## src/rtl/data_mem_sweep.sv

```systemverilog
// data_mem_sweep: single-port synchronous data memory for the 8-bit RISC core.
// Registered read/write-return path with a one-cycle valid strobe and an
// optional reset-time sweep that zeroes every word before the block reports ready.
//
// Parameters:
//   DATA_W     word width in bits
//   ADDR_W     address width, depth = 2**ADDR_W words
//   CLR_ON_RST 1 = zero all words after reset, 0 = ready right after reset
//
// Ports:
//   clk       system clock, rising edge
//   rst_n     asynchronous active-low reset
//   req       access request, accepted only while ready
//   wr_en     1 = write, 0 = read
//   addr      word address
//   data_in   write data
//   data_out  registered read data / write-return data
//   rvalid    data_out valid this cycle
//   ready     block accepts requests
//   perr      parity error on current data_out (0 unless DMEM_PARITY_EN)
//   inj_perr  store an inverted parity bit on this write (DMEM_PARITY_EN only)
//
// Optional feature: define DMEM_PARITY_EN to add one even-parity bit per word.
module data_mem_sweep #(
    parameter int unsigned DATA_W     = 8,
    parameter int unsigned ADDR_W     = 8,
    parameter bit          CLR_ON_RST = 1'b1
) (
    input  logic              clk,
    input  logic              rst_n,
    input  logic              req,
    input  logic              wr_en,
    input  logic [ADDR_W-1:0] addr,
    input  logic [DATA_W-1:0] data_in,
    output logic [DATA_W-1:0] data_out,
    output logic              rvalid,
    output logic              ready,
    output logic              perr,
    input  logic              inj_perr
);

    localparam int unsigned DEPTH = 2 ** ADDR_W;

    localparam logic [0:0] ST_CLEAR = 1'b0;
    localparam logic [0:0] ST_RUN   = 1'b1;
    localparam logic [0:0] ST_RST   = CLR_ON_RST ? ST_CLEAR : ST_RUN;

    logic [DATA_W-1:0] mem [DEPTH];

    logic [0:0]        state_q, state_d;
    logic [ADDR_W-1:0] cnt_q, cnt_d;
    logic [DATA_W-1:0] data_d;
    logic              rvalid_d;
    logic              ready_d;
    logic              perr_d;

    logic              accept_c;
    logic              mem_we_c;
    logic [ADDR_W-1:0] mem_waddr_c;
    logic [DATA_W-1:0] mem_wdata_c;
    logic              rd_perr_c;

    assign accept_c = req && ready;

    // Next-state, memory write port and output next values
    always_comb begin
        state_d     = state_q;
        cnt_d       = cnt_q;
        data_d      = data_out;
        rvalid_d    = 1'b0;
        ready_d     = ready;
        perr_d      = 1'b0;
        mem_we_c    = 1'b0;
        mem_waddr_c = addr;
        mem_wdata_c = data_in;

        case (state_q)
            ST_CLEAR: begin
                // One zero word per cycle; requests are ignored meanwhile
                ready_d     = 1'b0;
                mem_we_c    = 1'b1;
                mem_waddr_c = cnt_q;
                mem_wdata_c = '0;
                cnt_d       = cnt_q + ADDR_W'(1);
                if (cnt_q == {ADDR_W{1'b1}}) begin
                    state_d = ST_RUN;
                    ready_d = 1'b1;
                    cnt_d   = '0;
                end
            end
            ST_RUN: begin
                ready_d = 1'b1;
                if (accept_c) begin
                    rvalid_d = 1'b1;
                    if (wr_en) begin
                        // Write-first return: echo the stored data
                        mem_we_c = 1'b1;
                        data_d   = data_in;
                    end else begin
                        data_d = mem[addr];
                        perr_d = rd_perr_c;
                    end
                end
            end
            default: begin
                state_d = ST_RST;
                ready_d = 1'b0;
            end
        endcase
    end

    // State and output registers
    always_ff @(posedge clk or negedge rst_n) begin
        if (!rst_n) begin
            state_q  <= ST_RST;
            cnt_q    <= '0;
            data_out <= '0;
            rvalid   <= 1'b0;
            ready    <= 1'b0;
            perr     <= 1'b0;
        end else begin
            state_q  <= state_d;
            cnt_q    <= cnt_d;
            data_out <= data_d;
            rvalid   <= rvalid_d;
            ready    <= ready_d;
            perr     <= perr_d;
        end
    end

    // Storage array, no reset: contents are defined only by the sweep or writes
    always_ff @(posedge clk) begin
        if (mem_we_c) begin
            mem[mem_waddr_c] <= mem_wdata_c;
        end
    end

`ifdef DMEM_PARITY_EN
    logic par_mem [DEPTH];
    logic wpar_c;

    // Sweep writes parity of zero (0); run writes ^data, optionally inverted
    assign wpar_c    = (state_q == ST_RUN) && ((^data_in) ^ inj_perr);
    assign rd_perr_c = par_mem[addr] ^ (^mem[addr]);

    always_ff @(posedge clk) begin
        if (mem_we_c) begin
            par_mem[mem_waddr_c] <= wpar_c;
        end
    end
`else
    logic unused_inj_perr;

    assign unused_inj_perr = inj_perr;
    assign rd_perr_c       = 1'b0;
`endif

endmodule
```

## config.mk

```make
export PLATFORM = asap7
export DESIGN_NAME = data_mem_sweep
export DESIGN_NICKNAME = d
export VERILOG_FILES = /design/src/rtl/data_mem_sweep.sv
export SDC_FILE = /design/constraint.sdc
export NUM_CORES = 2
export LEC_CHECK = 0
export BUFFER_PORTS_ARGS = -buffer_cell BUFx2_ASAP7_75t_R
export CELL_PAD_IN_SITES_DETAIL_PLACEMENT = 1
export CELL_PAD_IN_SITES_GLOBAL_PLACEMENT = 2
export CORE_MARGIN = 1
export CORE_UTILIZATION = 30
export CORNER = BC
export DETAILED_ROUTE_END_ITERATION = 12
export HOLD_SLACK_MARGIN = 3.0
export PLACE_DENSITY = 0.67
export SKIP_LAST_GASP = 1
export SLEW_MARGIN = 20
export SYNTH_ARGS = -nofsm -noshare
export SYNTH_HDL_FRONTEND = slang
export SYNTH_SLANG_ARGS = --single-unit
```

## constraint.sdc

```tcl
# times in ps, capacitances in fF
create_clock -name clk -period 360 [get_ports clk]
set_input_delay 72 -clock clk [delete_from_list [all_inputs] [get_ports clk]]
set_output_delay 72 -clock clk [all_outputs]
set_load 2 [all_outputs]
```

## asap7_excerpts/config.mk

```make
# Some lines of asap7/config.mk
# The design's config.mk overrides what is set with ?=.
export DONT_USE_CELLS          = *x1p*_ASAP7* *xp*_ASAP7*
export DONT_USE_CELLS          += SDF* ICG*
export IO_PLACER_H             ?= M4
export IO_PLACER_V             ?= M5
export MIN_ROUTING_LAYER       ?= M2
export MIN_CLK_ROUTING_LAYER   ?= M4
export MAX_ROUTING_LAYER       ?= M7
```

## asap7_excerpts/tech.lef

```lef
# Some lines of asap7/lef/asap7_tech_1x_201209.lef
LAYER M1
  TYPE ROUTING ;
  DIRECTION VERTICAL ;
  PITCH 0.036 ;
  WIDTH 0.018 ;
END M1
LAYER M2
  TYPE ROUTING ;
  DIRECTION HORIZONTAL ;
  WIDTH 0.018 ;
  PITCH 0.045 0.036 ;
END M2
LAYER M3
  TYPE ROUTING ;
  DIRECTION VERTICAL ;
  PITCH 0.036 ;
  WIDTH 0.018 ;
END M3
LAYER M4
  TYPE ROUTING ;
  DIRECTION HORIZONTAL ;
  PITCH 0.048 ;
  WIDTH 0.024 ;
END M4
LAYER M5
  TYPE ROUTING ;
  DIRECTION VERTICAL ;
  PITCH 0.048 ;
  WIDTH 0.024 ;
END M5
LAYER M6
  TYPE ROUTING ;
  DIRECTION HORIZONTAL ;
  PITCH 0.064 ;
  WIDTH 0.032 ;
END M6
LAYER M7
  TYPE ROUTING ;
  DIRECTION VERTICAL ;
  PITCH 0.064 ;
  WIDTH 0.032 ;
  TYPE ROUTING ;
  DIRECTION VERTICAL ;
END M7
# Some lines of asap7/lef/asap7sc7p5t_28_R_1x_220121a.lef
SITE asap7sc7p5t
  CLASS CORE ;
  SIZE 0.054 BY 0.270 ;
END asap7sc7p5t
```

## asap7_excerpts/setRC.tcl

```tcl
# Some lines of asap7/setRC.tcl
# Resistance in kohm and capacitance in fF, per um of wire. Final timing uses extracted values instead.
set_layer_rc -layer M2 -resistance 4.62311E-02 -capacitance 1.84542E-01
set_layer_rc -layer M3 -resistance 3.63251E-02 -capacitance 1.53955E-01
set_layer_rc -layer M4 -resistance 2.03083E-02 -capacitance 1.89434E-01
set_layer_rc -layer M5 -resistance 1.93005E-02 -capacitance 1.71593E-01
set_layer_rc -layer M6 -resistance 1.18619E-02 -capacitance 1.76146E-01
set_layer_rc -layer M7 -resistance 1.25311E-02 -capacitance 1.47030E-01
set_wire_rc -signal -resistance 3.23151E-02 -capacitance 1.73323E-01
set_wire_rc -clock -resistance 5.13971E-02 -capacitance 1.44549E-01
```

## asap7_excerpts/cells.lib

```liberty
/* An excerpt, not the whole library; the values are those that the flow read. It holds, for a
   selection of cell families, the type with the most instances after synthesis. It also covers part
   of the worst setup path after layout. Delay tables are given for some arcs of that path. Further
   tables are examples, with their first few index points only. All files have the units and
   conditions of the first. Other cells, attributes and tables are omitted. */
/* asap7/lib/NLDM/asap7sc7p5t_AO_RVT_FF_nldm_211120.lib.gz */
library (asap7sc7p5t_AO_RVT_FF_nldm_211120) {
  delay_model : table_lookup;
  capacitive_load_unit (1,ff);
  leakage_power_unit : "1pW";
  time_unit : "1ps";
  voltage_unit : "1V";
  nom_temperature : 0;
  nom_voltage : 0.77;
  operating_conditions (PVT_0P77V_0C) {
    process : 1;
    temperature : 0;
    voltage : 0.77;
  }
  power_lut_template (power_template_7x7_x1) {
    variable_1 : input_transition_time;
    variable_2 : total_output_net_capacitance;
  }
  cell (AO21x1_ASAP7_75t_R) {
    area : 0.08748;
    leakage_power () {
      value : 82.0151;
    }
    pin (Y) {
      direction : output;
      function : "(A1 * A2) + (B)";
      internal_power () {
        related_pin : "B";
        when : "(!A1 * !A2)";
        rise_power (power_template_7x7_x1) {
          index_1 ("5, 10, 20");
          index_2 ("0.72, 1.44");
          values ( \
            "0.124563, 0.130423", \
            "0.118582, 0.123404", \
            "0.11508, 0.119451" \
          );
        }
      }
    }
    pin (A1) {
      direction : input;
      capacitance : 0.620008;
    }
    pin (A2) {
      direction : input;
      capacitance : 0.634173;
    }
    pin (B) {
      direction : input;
      capacitance : 0.634463;
    }
  }
}
/* asap7/lib/NLDM/asap7sc7p5t_INVBUF_RVT_FF_nldm_220122.lib.gz */
library (asap7sc7p5t_INVBUF_RVT_FF_nldm_211120) {
  lu_table_template (delay_template_7x7_x1) {
    variable_1 : input_net_transition;
    variable_2 : total_output_net_capacitance;
  }
  cell (BUFx16f_ASAP7_75t_R) {
    area : 0.32076;
    pin (Y) {
      direction : output;
      function : "A";
      timing () {
        related_pin : "A";
        timing_sense : positive_unate;
        timing_type : combinational;
        cell_fall (delay_template_7x7_x1) {
          index_1 ("5, 10, 20, 40, 80, 160, 320");
          index_2 ("11.52, 23.04, 46.08, 92.16, 184.32, 368.64, 737.28");
          values ( \
            "15.4053, 17.999, 22.4771, 30.6603, 46.48, 77.8722, 140.54", \
            "17.0879, 19.6877, 24.1562, 32.3542, 48.1781, 79.5709, 142.238", \
            "20.2969, 22.8944, 27.3679, 35.5631, 51.3847, 82.7892, 145.46", \
            "25.4701, 28.1617, 32.7089, 40.966, 56.8018, 88.1739, 150.842", \
            "32.6718, 35.5343, 40.2297, 48.6164, 64.4996, 96.0238, 158.592", \
            "42.729, 45.7778, 50.755, 59.3218, 75.3226, 106.664, 169.523", \
            "56.9283, 60.3808, 65.7906, 74.7823, 90.9031, 122.372, 184.651" \
          );
        }
      }
    }
    pin (A) {
      direction : input;
      capacitance : 2.5975;
    }
  }
  cell (BUFx2_ASAP7_75t_R) {
    area : 0.0729;
    leakage_power () {
      value : 86.9786;
    }
    pin (Y) {
      direction : output;
      function : "A";
    }
    pin (A) {
      direction : input;
      capacitance : 0.577042;
    }
  }
}
/* asap7/lib/NLDM/asap7sc7p5t_SIMPLE_RVT_FF_nldm_211120.lib.gz */
library (asap7sc7p5t_SIMPLE_RVT_FF_nldm_250407) {
  lu_table_template (delay_template_7x7) {
    variable_1 : input_net_transition;
    variable_2 : total_output_net_capacitance;
  }
  cell (AND2x6_ASAP7_75t_R) {
    area : 0.17496;
    pin (Y) {
      direction : output;
      function : "(A * B)";
      timing () {
        related_pin : "A";
        timing_sense : positive_unate;
        timing_type : combinational;
        cell_fall (delay_template_7x7) {
          index_1 ("5, 10, 20, 40, 80, 160, 320");
          index_2 ("5.76, 11.52, 23.04, 46.08, 92.16, 184.32, 368.64");
          values ( \
            "17.9795, 20.992, 26.0958, 35.4427, 53.5653, 89.52, 161.42", \
            "19.6874, 22.6996, 27.825, 37.1741, 55.2958, 91.2742, 163.153", \
            "23.1205, 26.1196, 31.2531, 40.6099, 58.741, 94.7303, 166.606", \
            "29.0058, 32.08, 37.2548, 46.6284, 64.7461, 100.74, 172.623", \
            "37.4529, 40.7334, 46.1044, 55.5779, 73.7187, 109.691, 181.519", \
            "49.5212, 53.1325, 58.7821, 68.5016, 86.6621, 122.566, 194.33", \
            "67.2939, 71.35, 77.5372, 87.5876, 105.834, 141.682, 213.472" \
          );
        }
      }
    }
    pin (A) {
      direction : input;
      capacitance : 1.12803;
    }
    pin (B) {
      direction : input;
      capacitance : 1.08689;
    }
  }
  cell (NAND2x1_ASAP7_75t_R) {
    area : 0.08748;
    cell_leakage_power : 73.0228;
    leakage_power () {
      value : 73.0228;
    }
    pin (Y) {
      direction : output;
      function : "(!A) + (!B)";
    }
    pin (A) {
      direction : input;
      capacitance : 1.07898;
    }
    pin (B) {
      direction : input;
      capacitance : 1.08055;
    }
  }
  cell (NOR2x1_ASAP7_75t_R) {
    area : 0.08748;
    cell_leakage_power : 45.8729;
    leakage_power () {
      value : 45.8729;
    }
    pin (Y) {
      direction : output;
      function : "(!A * !B)";
    }
    pin (A) {
      direction : input;
      capacitance : 1.08944;
    }
    pin (B) {
      direction : input;
      capacitance : 1.10419;
    }
  }
}
/* asap7/lib/NLDM/asap7sc7p5t_SEQ_RVT_FF_nldm_220123.lib */
library (asap7sc7p5t_SEQ_RVT_FF_nldm_220123) {
  power_lut_template (passive_power_template_7x1) {
    variable_1 : input_transition_time;
  }
  cell (DFFHQNx1_ASAP7_75t_R) {
    area : 0.2916;
    leakage_power () {
      value : 150.698;
    }
    pin (QN) {
      direction : output;
      function : "IQN";
    }
    pin (CLK) {
      direction : input;
      capacitance : 0.52201;
      internal_power () {
        when : "(!D * !QN)";
        fall_power (passive_power_template_7x1) {
          index_1 ("5, 10");
          values ( \
            "0.729938, 0.724046" \
          );
        }
      }
    }
    pin (D) {
      direction : input;
      capacitance : 0.62135;
    }
    ff (IQN,IQNN) {
      clocked_on : "CLK";
      next_state : "!D";
    }
  }
}
```

**After elaboration in Yosys (flattened, before gate mapping)**

Memories as Yosys holds them, arrays and structs flattened. A register that Yosys moved wholly into a read port is not among the register bits.
Cells that the tools add are included.

- Register bits after elaboration: 11
- Bits in writable memories: 2048
- Bits of input ports: 21
- Output and inout port bits: 11
- Logic and storage cells: 24
- Memories kept: 1

- Add/subtract/negate cells: 1
- Eq/ne operators: 1
- Muxes and demuxes: 13
- Bitwise operators: 1
- Reduce and logical (&&, ||, !) cells: 3

Memory list:

| memory | words | width | read ports | clocked after Yosys merged registers in | write ports | line | text |
|---|---|---|---|---|---|---|---|
| mem | 256 | 8 | 1 | 1 | 1 | 48 | `logic [DATA_W-1:0] mem [DEPTH];` |

Operators with widths:

| cell | count |
|---|---|
| $mux 8 | 3 |
| $add 8x1->8 const B | 1 |
| $eq 8x8->1 const B | 1 |
| $mux 1 | 8 |
| $pmux 1 s2 | 2 |
| $reduce_and 2->1 | 1 |
| $logic_and 1x1->1 | 1 |
| $logic_not 1->1 | 1 |
| $not 1->1 | 1 |

**Logic depth before layout (Yosys ltp)**

- Depth after elaboration: 5
- Mapped depth: 12
- Depth with buffers taken out: 8

**Worst setup path after synthesis**

OpenSTA, ideal clock, no wires.

- Kind: input port to flip-flop
- From: input addr[6]
- To: memory mem[161][5]
- Setup time: 15.2 ps
- Data arrival time: 281.7 ps
- Data required time: 344.8 ps
- Slack: 63.1 ps
- Cell stages on the path: 11
- Path buffers: 3
- Cells stage by stage: BUFx3 -> INVx3 -> AND2x2 -> AO21x1 -> NAND2x1 -> INVx1 -> BUFx3 -> AND2x4 -> BUFx2 -> NOR2x1 -> AO21x1

- Cells in the longest elaborated chain, start to end: 1

RTL lines:

| element | line | text |
|---|---|---|
| start, declared | 33 | `input logic [ADDR_W-1:0] addr,` |
| $mux 8 | 77 | `case (state_q)` |
| end, declared | 48 |  |

No other way between the ends.

**Worst setup path after layout**

- From: register ready
- To: memory mem[102][2]

- Cells in the longest elaborated chain, start to end: 5

RTL lines:

| element | line | text |
|---|---|---|
| start, declared | 37 | `output logic ready,` |
| start signal, assigned | 126 | `ready <= ready_d;` |
| $logic_and 1x1->1 | 63 | `assign accept_c = req && ready;` |
| $mux 1 | 93 | `if (accept_c) begin` |
| $pmux 1 s2 | 77 |  |
| $mux 1 | 133 | `if (mem_we_c) begin` |
| $mux 1 (not written as such) | 134 | `mem[mem_waddr_c] <= mem_wdata_c;` |

No other way between the ends.

**Cells and area after synthesis, for the excerpt's cell types**

Instances and area:

| cell | count | area (µm²) |
|---|---|---|
| DFFHQNx1 | 2048 | 597.197 |
| AO21x1 | 1917 | 167.699 |
| NOR2x1 | 1407 | 123.084 |
| NAND2x1 | 1151 | 100.689 |
| BUFx2 | 837 | 61.017 |
| other types (38) | 3521 | 352.690 |
| all cells | 10881 | 1402.377 |

**Worst setup path after layout, arc by arc**

Extracted parasitics: loads include the wires, and delays are computed at the effective capacitance, not at the whole load.

- Kind: flip-flop to flip-flop
- Launch clock arrival: 107.6 ps

Arc by arc:

| cell | pins | transitions | wire delay to the input (ps) | slew at the input (ps) | fanout | output load (fF) | cell delay (ps) |
|---|---|---|---|---|---|---|---|
| DFFASRHQNx1 | CLK -> QN | rise -> rise | 0.0 | 15.0 | 2 | 2.38 | 47.0 |
| INVx2 | A -> Y | rise -> fall | 0.2 | 24.6 | 17 | 16.87 | 27.8 |
| BUFx3 | A -> Y | fall -> fall | 2.3 | 48.4 | 8 | 13.26 | 30.0 |
| AND2x6 | A -> Y | fall -> fall | 8.9 | 39.4 | 10 | 14.94 | 32.0 |
| BUFx16f | A -> Y | fall -> fall | 3.3 | 21.9 | 38 | 53.06 | 20.3 |
| BUFx6f | A -> Y | fall -> fall | 69.6 | 218.7 | 25 | 22.87 | 48.0 |
| AND3x1 | A -> Y | fall -> fall | 8.3 | 39.4 | 1 | 0.74 | 17.5 |
| AO21x1 | B -> Y | fall -> fall | 0.1 | 7.0 | 1 | 0.69 | 15.3 |

- Data arrival time: 438.3 ps
- Data required time: 455.7 ps
- Slack: 17.4 ps

==> results by stage <==
Route:
- Wires add up to 42800 um.
- The count of antenna-violating nets left after detailed routing is 0.
- Summing over every cut layer, the via total after detailed routing is 100812.
- The number of vias per cell after detailed routing is 8.70.
- For this run, the detailed router's first-pass iteration total came to 4.
- The number of remaining DRC errors is 0.
- After detailed routing, the average wire length per cell comes to 3.69 um.
- In this run, the number of DRC markers left after iteration 0 of detailed routing was 2136.

Timing:
- The max-slew violation count is 0.
- The worst path needs 343 ps of the cycle, external delays included.
- For the pin with the worst max-slew slack, the measured transition is 221 ps.
- The final total negative setup slack is 0 ps.
- The worst max-slew margin expressed relative to the limit is 0.310.
- Final hold analysis gives a worst-case slack of 30.7 ps.
- Setup repair after global routing left no endpoint under its margin.
- The worst-case clock skew is 13.9 ps.
- The peak clock frequency supported by timing is 2920 MHz.
- In the finished design, the share of the clock period the worst path needs comes to 0.952.
- Setup violations remaining at the end of the flow were counted as 0.
- The number of hold violations in the final report was 0.

Min path:
- Along the worst hold path, the cell count comes to 5.
- The path class of the tightest hold or removal check is in2reg.

Synthesis:
- The biggest area contributor in the post-synthesis netlist is DFFHQNx1.
- In the synthesized netlist, the number of instances is 10881.
- The post-synthesis average cell area is 0.129 um^2.
- For this run, the number of Yosys warnings is 1.
- Sorting the synthesized cells by area gives the leading types as DFFHQNx1 (43%), AO21x1 (12%), NOR2x1 (8.8%), NAND2x1 (7.2%), OA211x2 (5.5%).
- The share of synthesized area occupied by flip-flops and latches is 0.431.
- The count of unique library cells instantiated by Yosys is 43.
- The portion of synthesized cell area occupied by the leading cell type is 0.426.
- After synthesis, the share of flip-flops with an asynchronous set or reset is 0.00871.
- Synthesis inferred 2066 register bits.
- The post-synthesis cell area is 0.00140 mm^2.
- Among all flip-flop cells after synthesis, the most frequent one is DFFHQNx1.

Critical path:
- STA classifies the critical path startpoint as a register.
- The reg-to-reg startpoint is ready.
- The signal on the critical path passes through INVx2 > BUFx3 > AND2x6 > BUFx16f > BUFx6f > AND3x1 > AO21x1.
- The endpoint identified for the worst register-to-register timing path is mem[102][2].
- STA puts the critical path data arrival time at 438 ps.
- The standard cell with the maximum stage delay on the critical path is BUFx6f.
- In this run the worst setup path terminates at mem[102][2].
- The worst setup path is captured at a register.
- The critical path is of the reg2reg type.
- The setup check on the worst reg-to-reg path leaves a slack of 17 ps.
- In this design, the stage delay of the slowest critical-path cell is 48 ps.
- STA puts the critical path data required time at 456 ps.
- The startpoint of the most critical setup path is ready.
- Measured in cells, the most critical reg-to-reg path has a length of 7.
- The maximum fanout count along the critical path is 38.

GRT:
- The first global-routing pass estimated 59700 um of wire.
- The largest net degree at the start of global routing is 84.
- The total global routing track utilization is 0.0994.
- The total congestion overflow after global routing is 0.
- The number of global-route vias before repair is 89054.

Finish:
- The area taken by flip-flops and latches is 604 um^2.
- The layout-stage area growth over the synthesis result is 6.91%.
- The final-layout fill cell count is 24029.
- In the final design database the tool counted 10759 nets.
- The number of antenna repair diodes is 0.
- Summing all multi-input logic gate instances after layout gives 697 um^2.
- The finished cells cover 0.00150 mm^2.
- The end-of-flow core utilization is 0.323.
- Of the cells placed in the final design, the portion with a size suffix greater than 1 is 0.267.

Placement:
- The placed instance area is 0.00143 mm^2.
- Summed over all nets, the half-perimeter wirelength after detailed placement is 29100 um.
- In this run the tool buffered the top-level ports with 29 buffer cells.
- The final weighted congestion in routability-driven placement is 0.575.

Floorplanning:
- The I/O pin count is 32.
- The floorplan has 252 rows.
- The chip width is 70.4 um.
- The die covers 0.00495 mm^2.
- Measured along the y axis, the die boundary spans 70.4 um.
- The area inside the core boundary is 0.00465 mm^2.
- The initial utilization of the core area, before any placement, comes to 0.302.

Clock tree:
- The insertion delay to the later sink of the worst-skew pair is 109 ps.
- Once the clock tree was built, the setup fixing pass inserted 0 buffers.
- The clock passes through at most 4 buffers.
- The cell sitting at the root of the clock tree is a BUFx16f.
- The total clock buffers created by CTS is 116.
- For this design, the sink count on the clock tree is 2066.
- Clock-pin slew was measured on the worst setup and hold paths at 16 ps.
- The clock tree from TritonCTS is built.
- The H-tree was split into 3 levels.

Power:
- IR analysis of the VDD net gives a maximum drop of 0.00668 V.
- The power density normalized to cell area is 12300 mW/mm^2.
- The total leakage power is 1050 nW.
- The total power is 18.5 mW.

Status:
- The run finished with clean final reports.

Job:
- Max-cap violations in this run came to 0.
## layout by cell type, fill, tap and decap left out, types with 16 or more instances in the layout
cell type    Yosys  layout
DFFHQNx1      2048    2048
AO21x1        1917    1917
NOR2x1        1407    1401
NAND2x1       1151    1150
OA211x2        658     658
INVx1          534     532
OA21x2         469     469
BUFx3          181     398
AND2x2         312     304
BUFx6f           6     288
AND3x1         270     270
OR2x2          258     258
AOI211x1       157     157
BUFx24           0     127
OR4x1          122     122
OR3x1           99      99
OAI21x1         96      96
BUFx2          837      78
AO33x2          60      60
OA33x2          60      60
AND2x4          48      48
AOI21x1         30      30
AO32x1          30      30
AO221x1         28      28
DFFASRHQNx1     18      18
TIEHIx1          1      18
BUFx12           0      16
## cell type report
type,count,share of cell area
inverters,541,0.0159
well taps,758,0.0147
repair buffers,754,0.0551
multi-input cells,7240,0.465
clock buffers,179,0.0429
flip-flops and latches,2066,0.403
clock inverters,31,0.00303
tie cells,19,0.000554
## synth_stat cells, drive strengths merged (18+ instances only)
library cell  number
AND2             360
AND3             270
AO21            1917
AO221             28
AO32              30
AO33              60
AOI21             30
AOI211           157
BUF             1032
DFFASRHQN         18
DFFHQN          2048
INV              541
NAND2           1152
NOR2            1411
OA21             469
OA211            658
OA33              60
OAI21             96
OR2              258
OR3               99
OR4              122
## metal layers
metal | vias to the layer above | routed length (um) | share of wire | track usage
M6 | 0 | 3 | 0.000070 | 0
M1 | 36409 | - | - | -
M7 | - | 0 | 0 | 0
M5 | 2 | 762 | 0.018 | 0.0128
M4 | 389 | 3310 | 0.077 | 0.0174
M2 | 59118 | 18000 | 0.42 | 0.246
M3 | 4894 | 20700 | 0.48 | 0.205
## critical path, delay by kind of cell (launching register included)
kind                   cells  cell delay (ps)
buffers and inverters      4              126
AND/OR/NAND/NOR            2               49
flip-flops                 1               47
AO/OA/AOI/OAI              1               15
## per-stage QoR
| stage | setup slack, ps | std cells |
|---|---|---|
| after floorplan | 63.1 | 10898 |
| after global placement | -17.9 | 11338 |
| after detailed placement | -18.0 | 11338 |
| after CTS | 10.8 | 11587 |
| after global routing | 12.5 | 11588 |
| final | 17.4 | 11588 |
## worst min-delay path by stage
| stage | to | from | slack (ps) |
|---|---|---|---|
| floorplan | mem[94][5] | mem[94][5] | 37 |
| global placement | mem[94][3] | mem[94][3] | 37 |
| detailed placement | mem[72][4] | mem[72][4] | 38 |
| CTS | mem[173][6] | data_in[6] | 5 |
| global route | mem[173][2] | data_in[2] | 15 |
| finish | mem[173][2] | data_in[2] | 31 |
## repair_timing
| action | in CTS | in global routing |
|---|---|---|
| endpoints found under the hold margin | 66 | 0 |
| setup endpoints to repair | 0 | 5 |
| hold buffers | 39 | 0 |
| gates resized for setup | 0 | 1 |
## power breakdown
| part | switching, mW | internal, mW |
|---|---|---|
| Clock | 3.38 | 5.42 |
| Combinational | 0.628 | 0.493 |
| Sequential | 0 | 8.58 |
## sequential cells by signal, indices dropped and copies added, names as in the netlist
name and flops:
mem 2048, cnt_q 8, data_out 8, ready 1, rvalid 1
## kinds of logic (layout without fill, tap and decap cells)
group	after synthesis	in the layout	share of synthesized area
AO/OA/AOI/OAI	3544	3544	0.262
XOR/XNOR	7	7	0.000801
buffers and inverters	1573	1505	0.0730
flip-flops	2066	2066	0.431
other	2	19	0.0000624
AND/OR/NAND/NOR	3689	3689	0.234
Power figures use the tool's default switching activity.
